<file path="config.mk">
export PLATFORM = asap7
export DESIGN_NAME = reg_file_sync
export DESIGN_NICKNAME = d
export VERILOG_FILES = /design/src/rtl/reg_file_sync.sv
export SDC_FILE = /design/constraint.sdc
export NUM_CORES = 2
export LEC_CHECK = 0
export ABC_CLOCK_PERIOD_IN_PS = 291
export BUFFER_PORTS_ARGS = -buffer_cell BUFx2_ASAP7_75t_R
export CAP_MARGIN = 40
export CORE_MARGIN = 2.5
export CORE_UTILIZATION = 44
export CORNER = TC
export DETAILED_ROUTE_END_ITERATION = 12
export REMOVE_ABC_BUFFERS = 1
export SYNTH_ARGS = -nofsm -noshare
export SYNTH_HDL_FRONTEND = slang
export SYNTH_SLANG_ARGS = --single-unit
</file>
<file path="constraint.sdc">
# times in ps, capacitances in fF
create_clock -name clk -period 291 [get_ports clk]
set_clock_uncertainty 5 [all_clocks]
set_input_delay 0 -clock clk [delete_from_list [all_inputs] [get_ports clk]]
set_output_delay 0 -clock clk [all_outputs]
set_load 1 [all_outputs]
</file>
<file path="src/rtl/reg_file_sync.sv">
// rtl/reg_file_sync.sv - 32x64 register file, one write port, two registered read ports
// Entry 31 is a hard zero; same-edge reads of the entry being written see the new value.
module reg_file_sync #(
    parameter int WIDTH = 64,
    parameter int DEPTH = 32,
    localparam int AW = $clog2(DEPTH)
) (
    input  logic             clk,
    input  logic             reset,
    input  logic             wr_en,
    input  logic [AW-1:0]    wr_addr,
    input  logic [WIDTH-1:0] wr_data,
    input  logic             rd_en_a,
    input  logic [AW-1:0]    rd_addr_a,
    input  logic             rd_en_b,
    input  logic [AW-1:0]    rd_addr_b,
    output logic [WIDTH-1:0] rd_data_a,
    output logic             rd_valid_a,
    output logic [WIDTH-1:0] rd_data_b,
    output logic             rd_valid_b
);

    localparam logic [AW-1:0] XZR = AW'(DEPTH - 1);

    logic [WIDTH-1:0] mem [DEPTH];
    logic             run;
    logic             wr_ok;
    logic [WIDTH-1:0] nxt_a;
    logic [WIDTH-1:0] nxt_b;

    // run stays low for the first edge after reset release, so a request that
    // lands on the deassertion edge is ignored.
    always_ff @(posedge clk or negedge reset) begin
        if (!reset) begin
            run <= 1'b0;
        end else begin
            run <= 1'b1;
        end
    end

    assign wr_ok = run && wr_en && (wr_addr != XZR);

    always_ff @(posedge clk or negedge reset) begin
        if (!reset) begin
            for (int i = 0; i < DEPTH; i++) begin
                mem[i] <= '0;
            end
        end else if (wr_ok) begin
            mem[wr_addr] <= wr_data;
        end
    end

    always_comb begin
        nxt_a = mem[rd_addr_a];
        if (rd_addr_a == XZR) begin
            nxt_a = '0;
        end else if (wr_ok && (wr_addr == rd_addr_a)) begin
            nxt_a = wr_data;
        end
    end

    always_comb begin
        nxt_b = mem[rd_addr_b];
        if (rd_addr_b == XZR) begin
            nxt_b = '0;
        end else if (wr_ok && (wr_addr == rd_addr_b)) begin
            nxt_b = wr_data;
        end
    end

    always_ff @(posedge clk or negedge reset) begin
        if (!reset) begin
            rd_data_a  <= '0;
            rd_valid_a <= 1'b0;
        end else begin
            rd_valid_a <= run && rd_en_a;
            if (run && rd_en_a) begin
                rd_data_a <= nxt_a;
            end
        end
    end

    always_ff @(posedge clk or negedge reset) begin
        if (!reset) begin
            rd_data_b  <= '0;
            rd_valid_b <= 1'b0;
        end else begin
            rd_valid_b <= run && rd_en_b;
            if (run && rd_en_b) begin
                rd_data_b <= nxt_b;
            end
        end
    end

endmodule

</file>
# After elaboration in Yosys (flattened, before gate mapping)
# Cells that the tools add are included.
# totals
reg_bits	2179
wordCells	69
# op_classes
n_eq_ne	5
bitwise	3
muxes	13
reduce_logical	7
n_lt_le_gt_ge	4
# ops
cell	n
2048-bit bitwise mux	1
64-bit binary-select mux with 5-bit select	2
64-bit 2-to-1 mux	9
64-bit demux with 5-bit select	1
6-bit greater-or-equal comparator, second input constant	3
5-bit inverter with 6-bit output	3
5-bit == test	2
5-bit == test, second input constant	2
1-bit logical AND	7
6-bit by 1-bit less-than comparator with 1-bit output, second input constant	1
5-bit != test, second input constant	1

# Logic depth before layout (Yosys ltp)
# logic_depth
depth_word	6
depth_mapped	10
depth_no_buf	6

# Least setup slack after synthesis
# No wires, ideal clock.
# synth_path
path_type	register -> register
from	register run
to	register rd_data_a[11]
period_less_slack_ps	305.2
setup_time_ps	18.8
required_time_ps	267.2
t_arrival_ps	281.4
path_stages_with_launch	10
setup_slack_ps	-14.2
cell_sequence	DFFASRHQNx1 INVx1 AND2x2 BUFx2 OA21x2 BUFx3 BUFx3 OAI21x1 OAI21x1 OA21x2
# synth_between
elab_chain_cells	5
# synth_lines
element	line	rtl
start, declared	26	logic run;
start signal, assigned	35	run <= 1'b0;
start signal, assigned	37	run <= 1'b1;
1-bit logical AND (2 in a row)	41	assign wr_ok = run && wr_en && (wr_addr != XZR);
1-bit logical AND	57	end else if (wr_ok && (wr_addr == rd_addr_a)) begin
64-bit 2-to-1 mux	57	
64-bit 2-to-1 mux	55	if (rd_addr_a == XZR) begin
end signal, assigned	78	rd_data_a <= nxt_a;
end, declared	17	output logic [WIDTH-1:0] rd_data_a,
# Several ways; a longest one is shown, not always the timed one.
# A chain may end at the register's enable or synchronous reset.

# Worst setup path after layout
# layout_path
from	register run
to	register mem[1283] in the netlist's numbering
# layout_between
elab_chain_cells	2
# layout_lines
element	line	rtl
1-bit logical AND (2 in a row)	41	
end signal, assigned by index	49	mem[wr_addr] <= wr_data;
end, declared	25	logic [WIDTH-1:0] mem [DEPTH];
# Every way passes these cells.

==> run metrics <==
TritonRoute pass-1 iters 5; global-route wire length before repair 88790 um; vias per inst 8.671; main flop type after synthesis DFFASRHQNx1; FF-to-FF path depth 7; Worst setup SP type flip-flop; Peak Freq 2919 MHz; violated checks negative setup slack; Post-Syn Area 0.001899 mm^2; status finished, violations left; IO Count 214; Detailed Place HPWL 44110 um; Clock Latency Late Sink 127 ps; Power, Total 28.73 mW; Mean Syn Cell Area 0.1315 um^2; top post-synthesis cells by area DFFASRHQNx1 (42%), AO21x1 (11%), NOR2x1 (9.9%), OA211x2 (9.4%), NAND2x1 (8.2%); Starting Density 44.29%; MaxCap Viol Count 0; Slew HR 23.98%; hold depth 7; Final Worst Setup Slack -51.55 ps; Port Buffers 213; post-route ant nets 0; critical path peak fanout 14; worst min path class input port to flip-flop; CORE AREA 0.004287 mm^2; final hold vios 0; critical path type flip-flop to flip-flop; hold slack 21.97 ps; pin count of the biggest net entering global routing 108; pwr dens 12830 mW/mm^2; total grt overflow 0; final WL 65460 um; worst slew pin tran 243.3 ps; die area 0.004997 mm^2; Yosys top cell area share 42.23%; die extent in x 70.69 um; DIE HEIGHT 70.69 um; Reg clk slew, reported paths 17 ps; row cnt 242; dominant cell type by area after synthesis DFFASRHQNx1; vias in the first global route 126800; H-tree depth 4; final net count 17530; DRC Markers 0; Synth Instances 14440; Place WS -59.48 ps; CP Capture Type flip-flop; GP Congestion 0.6103; most frequent cells in the layout AO21x1 (2348), TIEHIx1 (2116), DFFASRHQNx1 (2115); Leakage 1751 nW; Inserted Diodes 0; GRT Util Overall 14.71%; Layout area overhead 17.96%; RSZ-0062 raised after global routing true; Starting DRT DRC Count 4559; Clock Sinks 2115; TritonCTS buffer count 136; register area share after synthesis 42.23%; drt wl/cell 3.581 um; minimum clock period 342.6 ps; Yosys cell types 32; total number of yosys warnings 1; max-slew violations 0; Max clock buf depth 4; share of layout cells above drive strength 1 29.51%; Tcrit/Tclk final 117.7%; CTS tree built; FFs w/ async S/R, synth 100.0%; worst endpoint required time 398 ps; clk root buf BUFx16f; Setup Viol. Count Final 2037; Synth Register Bits 2115; commonest non-fill, non-tap cell in the layout AO21x1; Vias 158500; Worst EP arrival 449 ps; peak supply drop 0.007054 V
[cells in the mapped netlist, drive strengths merged, types with 111 or more instances]
master / instances
INV: 1067
AO221: 111
BUF: 1459
OR3: 212
OA21: 550
DFFASRHQN: 2115
OR4: 217
AO21: 2348
AO32: 146
OAI21: 170
AND2: 212
NOR2: 2146
OA211: 1527
NAND2: 1771
[cell families (layout without fill, tap and decap cells)]
group,Yosys count,after routing,synth area share [%]
and+or+nand+nor,4754,4754,22.12
buffers and inverters,2526,3524,8.235
xor gates and xnor gates,10,10,0.08447
other,1,2116,0.002304
DFF,2115,2115,42.23
AOI/OAI and AO/OA,5032,5032,27.33
[through the flow]
step | cell area (um^2) | utilization (%) | setup TNS (ps) | instances
final | 2240 | 52.24 | -49672 | 18280
after detailed placement | 2084 | 48.60 | -23544 | 17380
after CTS | 2219 | 51.77 | -28983 | 18210
after floorplan | 1882 | - | -739880 | 15090
after global routing | 2240 | 52.24 | -58283 | 18280
after global placement | 2084 | 48.60 | -22176 | 17380
[cell type report]
type | count | area, um^2
tap | 728 | 21.23
inverter | 1067 | 47.18
fill | 23060 | 2047
clock inverter | 38 | 4.170
multi-input combinational | 9796 | 949.9
timing repair buffer | 2217 | 253.9
sequential | 2115 | 801.8
clock buffer | 202 | 68.93
tie | 2116 | 92.55
[sequential cells by signal, summed over array words and instances, names as in the netlist]
name,flops
mem,1984
rd_data_a,64
rd_data_b,64
rd_valid_a,1
rd_valid_b,1
run,1
[final timing paths]
check                                 startpoint               endpoint  slack (ps)
setup reg to reg                   run$_DFF_PN0_  mem[1283]$_DFFE_PN0P_         -52
hold reg to reg            mem[1394]$_DFFE_PN0P_  mem[1394]$_DFFE_PN0P_          70
setup / recovery                   run$_DFF_PN0_  mem[1283]$_DFFE_PN0P_         -52
max in group asynchronous                  reset  mem[1987]$_DFFE_PN0P_          73
min in group asynchronous                  reset   mem[470]$_DFFE_PN0P_          26
hold / removal                       wr_data[10]  mem[1610]$_DFFE_PN0P_          22
[worst max-delay path, cell delays in order (launching register included)]
cell and delay, ps:
DFFASRHQNx1 65, OR3x1 43, OR3x2 54, NOR2x1 35, BUFx6f 31, BUFx6f 33, NOR2x1 15, AO21x1 24
[power by group]
part | internal (mW) | switching [mW] | total, mW
combinational | 4.34 | 3.54 | 7.88
sequential | 10.2 | 1.90 | 12.1
clock | 5.33 | 3.42 | 8.75
total | 19.9 | 8.86 | 28.7
[what timing repair did]
| action | CTS | global route |
|---|---|---|
| pin swaps | 8 | 18 |
| setup buffers | 40 | 34 |
| gates cloned | 37 | 39 |
| gates resized for setup | 285 | 216 |
| setup endpoints to repair | 1942 | 2061 |
| endpoints found under the hold margin | 4229 | 0 |
| hold buffers | 514 | 0 |
[routing by layer]
| metal | vias to the layer above | global-route usage (%) | wire length, um |
|---|---|---|---|
| M7 | - | 0 | 0 |
| M6 | 0 | 0.08052 | 44 |
| M5 | 26 | 2.024 | 1510 |
| M4 | 855 | 4.876 | 10580 |
| M3 | 13700 | 29.07 | 30780 |
| M2 | 90990 | 35.94 | 22550 |
| M1 | 52930 | - | - |
No activity file was read; power rests on OpenSTA's default activity.
